### config.mk
export PLATFORM = ihp-sg13g2
export DESIGN_NAME = tune_sequencer
export DESIGN_NICKNAME = d
export VERILOG_FILES = /design/src/rtl/tune_sequencer_pkg.sv /design/src/rtl/note_fifo.sv /design/src/rtl/tune_sequencer.sv
export SDC_FILE = /design/constraint.sdc
export NUM_CORES = 1
export LEC_CHECK = 0
export ABC_AREA = 1
export BUFFER_PORTS_ARGS = -buffer_cell sg13g2_buf_2
export CAP_MARGIN = 10
export CORE_MARGIN = 20
export CORE_UTILIZATION = 67
export CTS_BUF_LIST = sg13g2_buf_2
export CTS_CLUSTER_DIAMETER = 80
export DETAILED_ROUTE_END_ITERATION = 10
export GPL_TIMING_DRIVEN = 0
export PLACE_DENSITY = 0.95
export SKIP_LAST_GASP = 1
export SLEW_MARGIN = 25
export SYNTH_ARGS = -nofsm -noshare
export SYNTH_HDL_FRONTEND = slang
export SYNTH_SLANG_ARGS = --single-unit
### constraint.sdc
create_clock -name clock -period 3.66 [get_ports clock]
set_input_delay 0.366 -clock clock [delete_from_list [all_inputs] [get_ports clock]]
set_output_delay 0.366 -clock clock [all_outputs]
set_load 0.005 [all_outputs]
### src/rtl/tune_sequencer_pkg.sv
// Shared state encoding, register bit map and timing constants for the
// note sequencer and its FIFO.
package tune_sequencer_pkg;

  typedef enum logic [2:0] {
    IDLE,
    ISSUE,
    WAIT_START,
    PLAYING,
    GAP
  } seq_state_t;

  localparam int STAT_PLAYING_BIT  = 0;
  localparam int STAT_FULL_BIT     = 1;
  localparam int STAT_EMPTY_BIT    = 2;
  localparam int STAT_OVERFLOW_BIT = 3;
  localparam int STAT_COUNT_LSB    = 8;
  localparam int STAT_COUNT_W      = 8;

  localparam int CTRL_RUN_BIT   = 0;
  localparam int CTRL_FLUSH_BIT = 1;

  // Cycles WAIT_START tolerates without tone_busy before giving up on the note.
  localparam int WAIT_START_TIMEOUT = 4;

  function automatic logic [31:0] pack_status(
    input logic [STAT_COUNT_W-1:0] count,
    input logic                    overflow,
    input logic                    empty,
    input logic                    full,
    input logic                    playing
  );
    logic [31:0] w_word;
    w_word = '0;
    w_word[STAT_COUNT_LSB +: STAT_COUNT_W] = count;
    w_word[STAT_OVERFLOW_BIT]              = overflow;
    w_word[STAT_EMPTY_BIT]                 = empty;
    w_word[STAT_FULL_BIT]                  = full;
    w_word[STAT_PLAYING_BIT]               = playing;
    return w_word;
  endfunction

endpackage

### src/rtl/note_fifo.sv
// Synchronous show-ahead FIFO holding packed notes; flush overrides push and pop.
module note_fifo
  import tune_sequencer_pkg::*;
#(
  parameter int DEPTH = 16,
  parameter int WIDTH = 32
) (
  input  logic                   clock,
  input  logic                   reset,
  input  logic                   push,
  input  logic                   pop,
  input  logic                   flush,
  input  logic [WIDTH-1:0]       data_in,
  output logic [WIDTH-1:0]       head,
  output logic                   full,
  output logic                   empty,
  output logic [$clog2(DEPTH):0] count
);

  localparam int AW = $clog2(DEPTH);
  localparam int CW = AW + 1;

  logic [WIDTH-1:0] r_mem [DEPTH];
  logic [AW-1:0]    r_wr_ptr;
  logic [AW-1:0]    r_rd_ptr;
  logic [CW-1:0]    r_count;
  logic             w_push_ok;
  logic             w_pop_ok;

  // Fullness is judged before any same-cycle pop, so a push into a full
  // FIFO is dropped even while the head is leaving.
  assign w_push_ok = push & ~full & ~flush;
  assign w_pop_ok  = pop & ~empty & ~flush;

  always_ff @(posedge clock) begin
    if (w_push_ok) begin
      r_mem[r_wr_ptr] <= data_in;
    end
  end

  always_ff @(posedge clock or posedge reset) begin
    if (reset) begin
      r_wr_ptr <= '0;
      r_rd_ptr <= '0;
      r_count  <= '0;
    end else if (flush) begin
      r_wr_ptr <= '0;
      r_rd_ptr <= '0;
      r_count  <= '0;
    end else begin
      if (w_push_ok) begin
        r_wr_ptr <= r_wr_ptr + 1'b1;
      end
      if (w_pop_ok) begin
        r_rd_ptr <= r_rd_ptr + 1'b1;
      end
      case ({w_push_ok, w_pop_ok})
        2'b10:   r_count <= r_count + 1'b1;
        2'b01:   r_count <= r_count - 1'b1;
        default: r_count <= r_count;
      endcase
    end
  end

  assign head  = r_mem[r_rd_ptr];
  assign full  = (r_count == CW'(DEPTH));
  assign empty = (r_count == '0);
  assign count = r_count;

endmodule

### src/rtl/tune_sequencer.sv
// Bus-mapped note sequencer: queues packed notes and plays them one at a time
// on the tone generator with a fixed silent gap between notes.
module tune_sequencer
  import tune_sequencer_pkg::*;
#(
  parameter int DEPTH      = 16,
  parameter int GAP_CYCLES = 256
) (
  input  logic        clock,
  input  logic        reset,
  input  logic        read,
  input  logic        write,
  input  logic        note_cs,
  input  logic        control_cs,
  input  logic        status_cs,
  input  logic [31:0] data_in,
  output logic [31:0] data_out,
  output logic        data_out_valid,
  output logic [15:0] tone_period,
  output logic [15:0] tone_duration,
  output logic        tone_start,
  output logic        tone_stop,
  input  logic        tone_busy
);

  localparam int CW = $clog2(DEPTH) + 1;
  localparam int WW = $clog2(WAIT_START_TIMEOUT);
  localparam int GW = (GAP_CYCLES > 1) ? $clog2(GAP_CYCLES) : 1;
  localparam logic [WW-1:0] WAIT_LAST = WW'(WAIT_START_TIMEOUT - 1);
  localparam logic [GW-1:0] GAP_LAST  = (GAP_CYCLES > 0) ? GW'(GAP_CYCLES - 1) : '0;

  seq_state_t    r_state;
  logic          r_run;
  logic          r_overflow;
  logic [15:0]   r_tone_period;
  logic [15:0]   r_tone_duration;
  logic          r_tone_start;
  logic          r_tone_stop;
  logic [WW-1:0] r_wait_cnt;
  logic [GW-1:0] r_gap_cnt;

  logic          w_note_push;
  logic          w_ctrl_wr;
  logic          w_flush;
  logic          w_status_rd;
  logic          w_pop;
  logic [31:0]   w_head;
  logic          w_full;
  logic          w_empty;
  logic [CW-1:0] w_count;
  logic          w_playing;

  assign w_note_push = write & note_cs;
  assign w_ctrl_wr   = write & control_cs;
  assign w_flush     = w_ctrl_wr & data_in[CTRL_FLUSH_BIT];
  assign w_status_rd = read & status_cs;
  assign w_pop       = (r_state == ISSUE);
  assign w_playing   = (r_state != IDLE);

  note_fifo #(
    .DEPTH (DEPTH),
    .WIDTH (32)
  ) u_note_fifo (
    .clock   (clock),
    .reset   (reset),
    .push    (w_note_push),
    .pop     (w_pop),
    .flush   (w_flush),
    .data_in (data_in),
    .head    (w_head),
    .full    (w_full),
    .empty   (w_empty),
    .count   (w_count)
  );

  always_ff @(posedge clock or posedge reset) begin
    if (reset) begin
      r_run      <= 1'b0;
      r_overflow <= 1'b0;
    end else begin
      if (w_ctrl_wr) begin
        r_run <= data_in[CTRL_RUN_BIT];
      end
      if (w_flush) begin
        r_overflow <= 1'b0;
      end else if (w_note_push && w_full) begin
        r_overflow <= 1'b1;
      end
    end
  end

  // Flush preempts every state; tone_stop only fires if a note was in flight.
  always_ff @(posedge clock or posedge reset) begin
    if (reset) begin
      r_state         <= IDLE;
      r_tone_period   <= '0;
      r_tone_duration <= '0;
      r_tone_start    <= 1'b0;
      r_tone_stop     <= 1'b0;
      r_wait_cnt      <= '0;
      r_gap_cnt       <= '0;
    end else begin
      r_tone_start <= 1'b0;
      r_tone_stop  <= 1'b0;
      if (w_flush) begin
        r_state     <= IDLE;
        r_tone_stop <= (r_state != IDLE);
      end else begin
        case (r_state)
          IDLE: begin
            if (r_run && !w_empty) begin
              r_state <= ISSUE;
            end
          end
          ISSUE: begin
            r_tone_period   <= w_head[31:16];
            r_tone_duration <= w_head[15:0];
            r_tone_start    <= 1'b1;
            r_wait_cnt      <= '0;
            r_state         <= WAIT_START;
          end
          WAIT_START: begin
            if (tone_busy) begin
              r_state <= PLAYING;
            end else if (r_wait_cnt == WAIT_LAST) begin
              r_gap_cnt <= '0;
              r_state   <= GAP;
            end else begin
              r_wait_cnt <= r_wait_cnt + 1'b1;
            end
          end
          PLAYING: begin
            if (!tone_busy) begin
              r_gap_cnt <= '0;
              r_state   <= GAP;
            end
          end
          GAP: begin
            if ((GAP_CYCLES == 0) || (r_gap_cnt == GAP_LAST)) begin
              r_state <= IDLE;
            end else begin
              r_gap_cnt <= r_gap_cnt + 1'b1;
            end
          end
          default: r_state <= IDLE;
        endcase
      end
    end
  end

  assign data_out_valid = w_status_rd;
  assign data_out       = w_status_rd ?
                          pack_status(STAT_COUNT_W'(w_count), r_overflow, w_empty, w_full, w_playing) :
                          32'h0;

  assign tone_period   = r_tone_period;
  assign tone_duration = r_tone_duration;
  assign tone_start    = r_tone_start;
  assign tone_stop     = r_tone_stop;

endmodule

==> reports/metrics.yaml, run 1 <==
die:
  die_area_sq_mm: 0.0954
  die-width_um: 309
  start_util_pct: 68.2
  core_sq_mm: 0.0710
  nWellTaps: 0
  die_y_um: 309
  ioPinCount: 107
  rows: 70
cells_and_area:
  area_delta_synth_final_pct: 15.3
  drive_gt1_share_pct: 8.69
  final_nets: 3993
  final_area_sq_mm: 0.0558
  diodes: 0
worst_setup_path:
  critical_path.startpoint: "u_note_fifo.r_rd_ptr[1]"
  arrival_ns: 3.59
  worstSetupStartpointType: "register"
  end_kind: "register"
  cp_max_fo: 8
  critPathKind: "register to register"
  reg2reg_from: "u_note_fifo.r_rd_ptr[1]"
  required_ns: 4.13
min_path:
  hp-class: "input port to register"
  min_from: "data_in[29]"
synthesis:
  ys_top_cells_by_area: "dfrbpq_1 (58%), o21ai_1 (12%), nand2_1 (10%)"
  synth-simple-area-share_pct: 18.1
  synth_cells: 2994
  ys_types: 33
  synth_area_leader_cell: "dfrbpq_1"
  synth-compound-area-share_pct: 16.3
  synth_comb_area_leader: "simple AND/OR/NAND/NOR gates"
  synthFlopType: "dfrbpq_1"
  syn_area_sq_mm: 0.0484
  yosysSeqAreaShare_pct: 58.1
  synth_top_cell_area_share_pct: 58.1
  synth-xor-area-share_pct: 0.0599
  yosys_warnings: 1
  ys_ff_latch: 574
  syn_area_per_cell_sq_um: 16.2
  synthMuxAreaShare_pct: 0.112
grt:
  grt_first_pass_wirelength_um: 213000
  overflow: 0
  grt_pass1_vias: 24600
  grt_max_degree: 17
  antenna_found_initial: 0
  grt_usage_pct: 20.7
drt:
  drt_pass1_iterations: 6
  dr.first_iter.drc_count: 3571
  vias: 26900
  vias_per_cell: 6.80
  routed_wl_um: 155000
  drc: 0
  wl_per_cell_um: 39.0
  final_antenna_net_count: 0
sta:
  hold_viol_final: 0
  rsz0062_at_grt: "false"
  whs_ns: 0.0550
  finalSetupViolCount: 0
  fin_setup_tns_ns: 0
  drv_fanout: 1
  max_freq_ghz: 0.320
  max_slew_margin_pct: 76.9
  min_period_over_period_pct: 85.3
  finalCriticalPeriod_ns: 3.12
  tightest_slew_ns: 0.580
  fin_skew_ns: 0.0541
  drv_slew: 0
clock_tree:
  clkSinkCount: 574
  post-cts-setup-buffers: 0
  clockBufferDepth: 3
  clock_latency_ns: 0.61
  cts_tree: "built"
  cts_buffers: 89
  cts_root_buf: "buf_2"
  htree_levels: 4
  ctsResizeCount: 0
  cts.clk_slew.worst_paths_ns: 0.10
outcome:
  violations: "fanout limit"
  status: "complete, but fails checks"
pwr:
  ir_worst_vdd_v: 0.0105
  leakagePower_nw: 1270
  pwr-share-clk_pct: 10.3
  internal-power_mw: 12.8
  switching_share_pct: 31.6
  combPwrFrac_pct: 29.7
  p_switching_mw: 5.94
  seq_power_share_pct: 60.0
  power.density_mw_per_mm2: 336
job:
  max_cap_viol_count: 0
placement:
  portBuffers: 83
  dpl.hpwl_um: 120000
  gp_congestion: 0.534
  place_area_sq_mm: 0.0548
==> sequential cells by signal, summed over array words and instances (netlist names) <==
register and count:
r_state 3, tone_duration 16, tone_period 16, u_note_fifo.count 5
r_overflow 1, u_note_fifo.r_rd_ptr 4, u_note_fifo.r_mem 512, r_wait_cnt 2
r_gap_cnt 8, u_note_fifo.r_wr_ptr 4, tone_stop 1, tone_start 1
r_run 1
==> metrics by stage <==
stage	util (%)	setup slack [ns]	instances	power, mW
after floorplan	-	2.00	3527	14.1
after global placement	74.7	1.17	3610	16.0
after detailed placement	77.2	0.647	3853	16.7
after CTS	78.5	0.696	3953	18.3
after global routing	78.7	0.558	3960	19.2
final	78.7	0.538	3960	18.8
==> worst max-delay path: stages, from the launching register on <==
cell and delay, ns:
dfrbpq_1 0.20, buf_2 0.16, nand2_1 0.08, buf_4 0.11
buf_1 0.32, nor2_1 0.09, buf_2 0.11, buf_1 0.34
inv_1 0.39, buf_2 0.21, buf_1 0.37, o21ai_1 0.13
a221oi_1 0.12, nand3_1 0.11, o21ai_1 0.13, mux2_1 0.15
==> synth_stat cells (3+ instances only) <==
cell type  count
nand2b_1      48
nor2_2         4
mux2_1         3
nand3b_1       4
a22oi_1       37
a221oi_1       6
dfrbpq_1     574
a21o_1        12
buf_8          3
buf_4         64
nand4_1       23
buf_2         81
nor2b_1        5
nor2_1       182
nor4_1        32
o21ai_1      666
buf_1        123
nand2_1      699
a21oi_1      132
inv_1        165
nand3_1       81
nor3_2         4
or4_1          8
nor3_1        26
==> path summary, 6_finish.rpt <==
check / endpoint / slack [ns] / cells after the start
max reg2reg: tone_duration[2] / 0.54 / 15
min: u_note_fifo.r_mem[2][29] / 0.05 / 3
min in group asynchronous: u_note_fifo.r_wr_ptr[0] / 0.37 / 3
min reg2reg: u_note_fifo.r_mem[2][24] / 0.30 / 2
max in group asynchronous: r_wait_cnt[1] / 2.56 / 6
max: tone_duration[2] / 0.54 / 15
==> power groups by stage <==
| stage | combinational (mW) | clock [mW] | sequential, mW |
|---|---|---|---|
| floorplan | 2.87 | 0 | 11.3 |
| global placement | 4.60 | 0 | 11.4 |
| detailed placement | 5.25 | 0 | 11.4 |
| CTS | 5.28 | 1.83 | 11.2 |
| global route | 5.84 | 2.04 | 11.3 |
| finish | 5.58 | 1.94 | 11.3 |
==> per-layer routing <==
layer   wire, um  track usage, %
Metal2     55200            43.7
Metal3     64700            32.2
Metal4     30600            7.87
Metal5      4170           0.853
==> cell families after synthesis <==
group                  count (synthesis)
flip-flops                           574
XOR/XNOR                               2
other                                  2
AND/OR/NAND/NOR                     1120
AO/OA/AOI/OAI                        854
multiplexers                           3
buffers and inverters                439
==> cells in the final DEF (no fill, tap or decap), drive strengths merged <==
cell type | Yosys | routed
nand2b | 48 | 48
nand3 | 81 | 81
and2 | 1 | 1
inv | 168 | 169
buf | 271 | 694
nor3 | 30 | 30
nor2 | 186 | 186
dfrbpq | 574 | 574
a21o | 12 | 12
a22oi | 37 | 37
tiehi | 1 | 512
nand4 | 23 | 23
a21oi | 133 | 133
o21ai | 666 | 666
nor2b | 6 | 6
nand2 | 701 | 701
tielo | 1 | 23
a221oi | 6 | 6
nand3b | 4 | 4
nor4 | 32 | 32
mux2 | 3 | 3
dlygate4sd3 | 0 | 9
or4 | 8 | 8
xnor2 | 2 | 2
==> layout make-up <==
cell class,instances,area (sq um)
Buffer,271,2630
Clock buffer,97,880
Clock inverter,1,7.26
Fill cell,2826,15200
Inverter,168,924
Multi-Input combinational cell,1979,16700
Sequential cell,574,28100
Tie cell,535,3880
Timing Repair Buffer,335,2660
==> timing repair <==
action,in CTS,in global routing
hold endpoints to repair,1,17
setup endpoints to repair,0,0
hold buffers,2,7
No activity file was read; power rests on OpenSTA's default activity.
==> run 2, diff against run 1 <==
--- a/config.mk
+++ b/config.mk
@@ -15,6 +15,7 @@
 export DETAILED_ROUTE_END_ITERATION = 10
 export GPL_TIMING_DRIVEN = 0
 export PLACE_DENSITY = 0.95
+export RECOVER_POWER = 25
 export SKIP_LAST_GASP = 1
 export SLEW_MARGIN = 25
 export SYNTH_ARGS = -nofsm -noshare
==> reports/metrics.yaml, run 2 (synthesis results as in run 1) <==
min_path:
  hold_depth: 3
  min_from: "data_in[29]"
  hp-class: "input port to register"
  hold_end: "u_note_fifo.r_mem[2][29]"
clock_tree:
  clock_latency_ns: 0.61
  clkSinkCount: 574
  cts_buffers: 89
  htree_levels: 4
  cts_root_buf: "buf_2"
  clockBufferDepth: 3
  cts.clk_slew.worst_paths_ns: 0.10
  post-cts-setup-buffers: 0
  hold_buffers: 2
  ctsResizeCount: 0
  cts_tree: "built"
worst_setup_path:
  worstRegToRegCells: 15
  end_kind: "register"
  cp_max_fo: 8
  rr_endpoint: "tone_duration[2]"
  timing.reg2reg.setup_slack_ns: 0.53
  arrival_ns: 3.59
  reg2reg_from: "u_note_fifo.r_rd_ptr[1]"
  worstSetupStartpointType: "register"
  required_ns: 4.12
  critPathKind: "register to register"
grt:
  grt_max_degree: 17
  grt_pass1_vias: 24600
  overflow: 0
  grt_first_pass_wirelength_um: 213000
  antenna_found_initial: 0
  grt_usage_pct: 20.7
placement:
  portBuffers: 83
  dpl.hpwl_um: 120000
  pre_cts_slack_ns: 0.647
  gp_congestion: 0.534
  place_area_sq_mm: 0.0548
pwr:
  power.density_mw_per_mm2: 337
  leakagePower_nw: 1270
  ir_worst_vdd_v: 0.0104
drt:
  final_antenna_net_count: 0
  dr.first_iter.drc_count: 3642
  metal2_length_um: 55900
  metal3_length_um: 65200
  top_layer_used: "Metal5"
  drc: 0
  drt_pass1_iterations: 5
  wl_per_cell_um: 39.0
  vias: 26900
  vias_per_cell: 6.79
  routed_wl_um: 154000
  detailroute.wirelength.metal4_um: 29700
job:
  max_cap_viol_count: 0
cells_and_area:
  mostFrequentLayoutCells: "nand2_1 (699), o21ai_1 (666), dfrbpq_1 (574)"
  final_common_cell: "nand2_1"
  final_area_sq_mm: 0.0555
  fin_util_pct: 78.2
  final_nets: 3993
  drive_gt1_share_pct: 6.34
  largest_reg_flops: 512
  regMostFlops: "u_note_fifo.r_mem"
  area_delta_synth_final_pct: 14.7
  diodes: 0
  fillerInstances: 2888
die:
  ioPinCount: 107
  start_util_pct: 68.2
  rows: 70
  die_area_sq_mm: 0.0954
  die_y_um: 309
  die-width_um: 309
  nWellTaps: 0
  core_sq_mm: 0.0710
sta:
  drv_fanout: 1
  rsz0062_at_grt: "false"
  worst_slack_ns: 0.525
  min_period_over_period_pct: 85.6
  tightest_slew_ns: 0.585
  drv_slew: 0
  fin_skew_ns: 0.0517
  hold_viol_final: 0
  finalCriticalPeriod_ns: 3.13
  max_freq_ghz: 0.319
  finalSetupViolCount: 0
  max_slew_margin_pct: 76.7
  whs_ns: 0.0567
  fin_setup_tns_ns: 0
outcome:
  violations: "fanout limit"
  status: "complete, but fails checks"
[run 2: worst max path at each step]
stage	from	to	slack, ns	cells after the start
floorplan	reset	r_gap_cnt[0]	2.00	1
global placement	reset	tone_duration[6]	1.17	2
detailed placement	data_in[1]	tone_duration[9]	0.65	13
CTS	u_note_fifo.r_rd_ptr[1]	tone_duration[2]	0.70	15
global route	u_note_fifo.r_rd_ptr[1]	tone_duration[2]	0.56	15
finish	u_note_fifo.r_rd_ptr[1]	tone_duration[2]	0.53	15
[run 2: metal layers]
| metal | vias up | track usage [%] |
|---|---|---|
| Metal1 | 11700 | - |
| Metal5 | - | 0.853 |
| Metal2 | 11900 | 43.7 |
| Metal4 | 337 | 7.87 |
| Metal3 | 2894 | 32.2 |
[run 2: final cells by class]
type / instances / area (sq um) / share of cell area, %
Sequential cell: 574 / 28100 / 50.6
Clock inverter: 1 / 7.26 / 0.0131
Inverter: 168 / 922 / 1.66
Buffer: 271 / 2430 / 4.37
Timing Repair Buffer: 335 / 2580 / 4.65
Tie cell: 535 / 3880 / 6.99
Clock buffer: 97 / 880 / 1.58
Multi-Input combinational cell: 1979 / 16700 / 30.1
[run 2: stage by stage]
stage | cells | power [mW]
global placement | 3610 | 16.0
finish | 3960 | 18.7
detailed placement | 3853 | 16.7
global route | 3960 | 19.1
CTS | 3953 | 18.3
floorplan | 3527 | 14.1
[run 2: power breakdown]
group	internal (mW)	switching (mW)
sequential	10.7	0.595
combinational	1.59	3.94
clock	0.530	1.41
[run 2: critical path, stage by stage (launching register included)]
cell and delay, ns:
dfrbpq_1 0.20, buf_2 0.16, nand2_1 0.08, buf_4 0.11
buf_1 0.30, nor2_1 0.09, buf_2 0.11, buf_1 0.34
inv_1 0.39, buf_2 0.21, buf_1 0.38, o21ai_1 0.13
a221oi_1 0.12, nand3_1 0.11, o21ai_1 0.13, mux2_1 0.15
==> run 3, diff against run 2 <==
--- a/config.mk
+++ b/config.mk
@@ -20,4 +20,5 @@
 export SLEW_MARGIN = 25
 export SYNTH_ARGS = -nofsm -noshare
 export SYNTH_HDL_FRONTEND = slang
+export SYNTH_HIERARCHICAL = 1
 export SYNTH_SLANG_ARGS = --single-unit
==> reports/metrics.yaml, run 3 <==
clock_tree:
  clock_latency_ns: 0.62
  ctsResizeCount: 0
  clkSinkCount: 574
  clockBufferDepth: 3
  htree_levels: 4
  cts_tree: "built"
  cts_buffers: 89
  cts_root_buf: "buf_2"
  cts.clk_slew.worst_paths_ns: 0.09
synthesis:
  synth_cells: 2996
  syn_area_per_cell_sq_um: 16.5
  yosys-top-cells-count: "o21ai_1 (669), dfrbpq_1 (574), nand2_1 (565)"
  synth_area_leader_cell: "dfrbpq_1"
  ys_types: 33
  synth_comb_area_leader: "simple AND/OR/NAND/NOR gates"
  synth.most_common_cell: "o21ai_1"
  yosysSeqAreaShare_pct: 56.9
  yosys_warnings: 4
  synth_top_cell_area_share_pct: 56.9
  synth-xor-area-share_pct: 0.0588
  ys_top_cells_by_area: "dfrbpq_1 (57%), o21ai_1 (12%), nand2_1 (8.3%)"
  synth-simple-area-share_pct: 17.6
  synth-compound-area-share_pct: 15.6
  synthMuxAreaShare_pct: 1.18
  synthFlopType: "dfrbpq_1"
  syn_area_sq_mm: 0.0494
  ys_ff_latch: 574
placement:
  gp_congestion: 0.551
  portBuffers: 83
  dpl.hpwl_um: 118000
sta:
  hold_viol_final: 0
  fin_skew_ns: 0.0480
  finalCriticalPeriod_ns: 3.14
  drv_slew: 0
  rsz0062_at_grt: "false"
  min_period_over_period_pct: 85.7
  tightest_slew_ns: 0.520
  drv_fanout: 1
  finalSetupViolCount: 0
  max_slew_margin_pct: 79.3
  fin_setup_tns_ns: 0
  max_freq_ghz: 0.319
grt:
  antenna_found_initial: 1
  grt_first_pass_wirelength_um: 209000
  grt_pass1_vias: 24500
  grt_max_degree: 17
  grt_usage_pct: 19.7
  overflow: 0
outcome:
  violations: "fanout limit"
  status: "complete, but fails checks"
worst_setup_path:
  worstRegToRegCells: 16
  reg2reg_from: "u_note_fifo/r_rd_ptr[0]"
  rr_endpoint: "tone_period[7]"
  arrival_ns: 3.62
  end_kind: "register"
  timing.reg2reg.setup_slack_ns: 0.52
  worstSetupStartpointType: "register"
  critPathKind: "register to register"
  required_ns: 4.14
  cp_max_fo: 8
drt:
  vias: 26800
  routed_wl_um: 152000
  drt_pass1_iterations: 6
  vias_per_cell: 6.73
  detailroute.wirelength.metal4_um: 29000
  metal2_length_um: 55800
  dr.first_iter.drc_count: 3299
  final_antenna_net_count: 0
  top_layer_used: "Metal5"
  wl_per_cell_um: 38.2
  metal3_length_um: 62600
  drc: 0
job:
  max_cap_viol_count: 0
cells_and_area:
  area_delta_synth_final_pct: 14.9
  largest_reg_flops: 512
  final_nets: 4009
  drive_gt1_share_pct: 7.55
  final_common_cell: "o21ai_1"
  mostFrequentLayoutCells: "o21ai_1 (669), dfrbpq_1 (574), nand2_1 (570)"
  regMostFlops: "u_note_fifo/r_mem"
  diodes: 0
min_path:
  min_from: "data_in[9]"
  hold_depth: 3
  hold_end: "u_note_fifo/r_mem[13][9]"
  hp-class: "input port to register"
pwr:
  leakagePower_nw: 1360
  power.density_mw_per_mm2: 311
  ir_worst_vdd_v: 0.0115
  finalPower_mw: 17.6
die:
  die_area_sq_mm: 0.0970
  nWellTaps: 0
  rows: 71
  die_y_um: 312
  ioPinCount: 107
  die-width_um: 312
  core_sq_mm: 0.0728
  start_util_pct: 67.9
[run 3: cell types whose count changed after synthesis, sizes merged, moves of 10 or more]
cell,before,now
nand2,701,584
nor2,186,284
inv,168,189
nor2b,6,20
nand4,23,2
nor3,30,68
nor4,32,49
a21o,12,1
nand3,81,36
a22oi,37,27
mux2,3,32
[run 3: how the worst max path moves through the flow]
stage / start / to / cells after the start
floorplan: reset / r_gap_cnt[0] / 1
global placement: reset / tone_duration[9] / 2
detailed placement: u_note_fifo/r_rd_ptr[0] / tone_duration[11] / 15
CTS: u_note_fifo/r_rd_ptr[0] / tone_duration[11] / 15
global route: u_note_fifo/r_rd_ptr[0] / tone_duration[10] / 16
finish: u_note_fifo/r_rd_ptr[0] / tone_period[7] / 16
[run 3: logic make-up (layout without fill, tap and decap cells)]
group,count (synthesis),in the layout
AOI/OAI and AO/OA,835,835
xor gates and xnor gates,2,2
buffers and inverters,451,898
DFF,574,574
muxes,32,32
other,2,535
and+or+nand+nor,1100,1100
[run 3: final cells by class]
type / count / area (sq um)
fillers: 2845 / 16000
repair buffers: 349 / 2840
inverters: 189 / 1060
multi-input cells: 1969 / 16900
clock inverters: 1 / 7.26
plain buffers: 262 / 3060
flip-flops and latches: 574 / 28100
clock buffers: 97 / 880
tie cells: 535 / 3880
[run 3: critical path: stages (launching register included)]
cell	delay, ns
dfrbpq_1	0.19
buf_1	0.17
inv_4	0.07
buf_1	0.22
nor2_1	0.09
buf_4	0.11
buf_1	0.33
inv_2	0.15
buf_4	0.16
buf_1	0.31
buf_4	0.23
buf_1	0.35
nor2_1	0.12
nor3_1	0.14
a21oi_1	0.11
nor2_1	0.13
mux2_1	0.13
[run 3: power breakdown]
part | total (mW) | internal [mW] | switching [mW]
clock network | 1.92 | 0.530 | 1.39
registers | 10.4 | 9.95 | 0.431
logic | 5.34 | 1.64 | 3.70
[run 3: timing repair]
| action | 4_1_cts | 5_1_grt |
|---|---|---|
| hold endpoints to repair | 21 | 4 |
| hold buffers | 22 | 3 |
| setup buffers | 0 | 0 |
[run 3: per-stage QoR]
stage | setup WS, ns | cells | utilization (%) | cell area (sq um) | hold slack (ns)
6_report | 0.522 | 3976 | 78.0 | 56800 | 0.0561
3_5_place_dp | 0.761 | 3853 | 76.6 | 55800 | 0.279
4_1_cts | 0.700 | 3973 | 78.3 | 57000 | 0.00377
3_3_place_gp | 1.48 | 3612 | 74.2 | 54000 | 0.274
5_1_grt | 0.413 | 3976 | 78.0 | 56800 | 0.0118
2_1_floorplan | 2.23 | 3529 | - | 53300 | 0.265
[run 3: routing by layer]
layer	GRT usage [%]	vias to the layer above
Metal1	-	11700
Metal2	41.8	11900
Metal3	30.1	2742
Metal4	7.50	381
Metal5	1.07	-
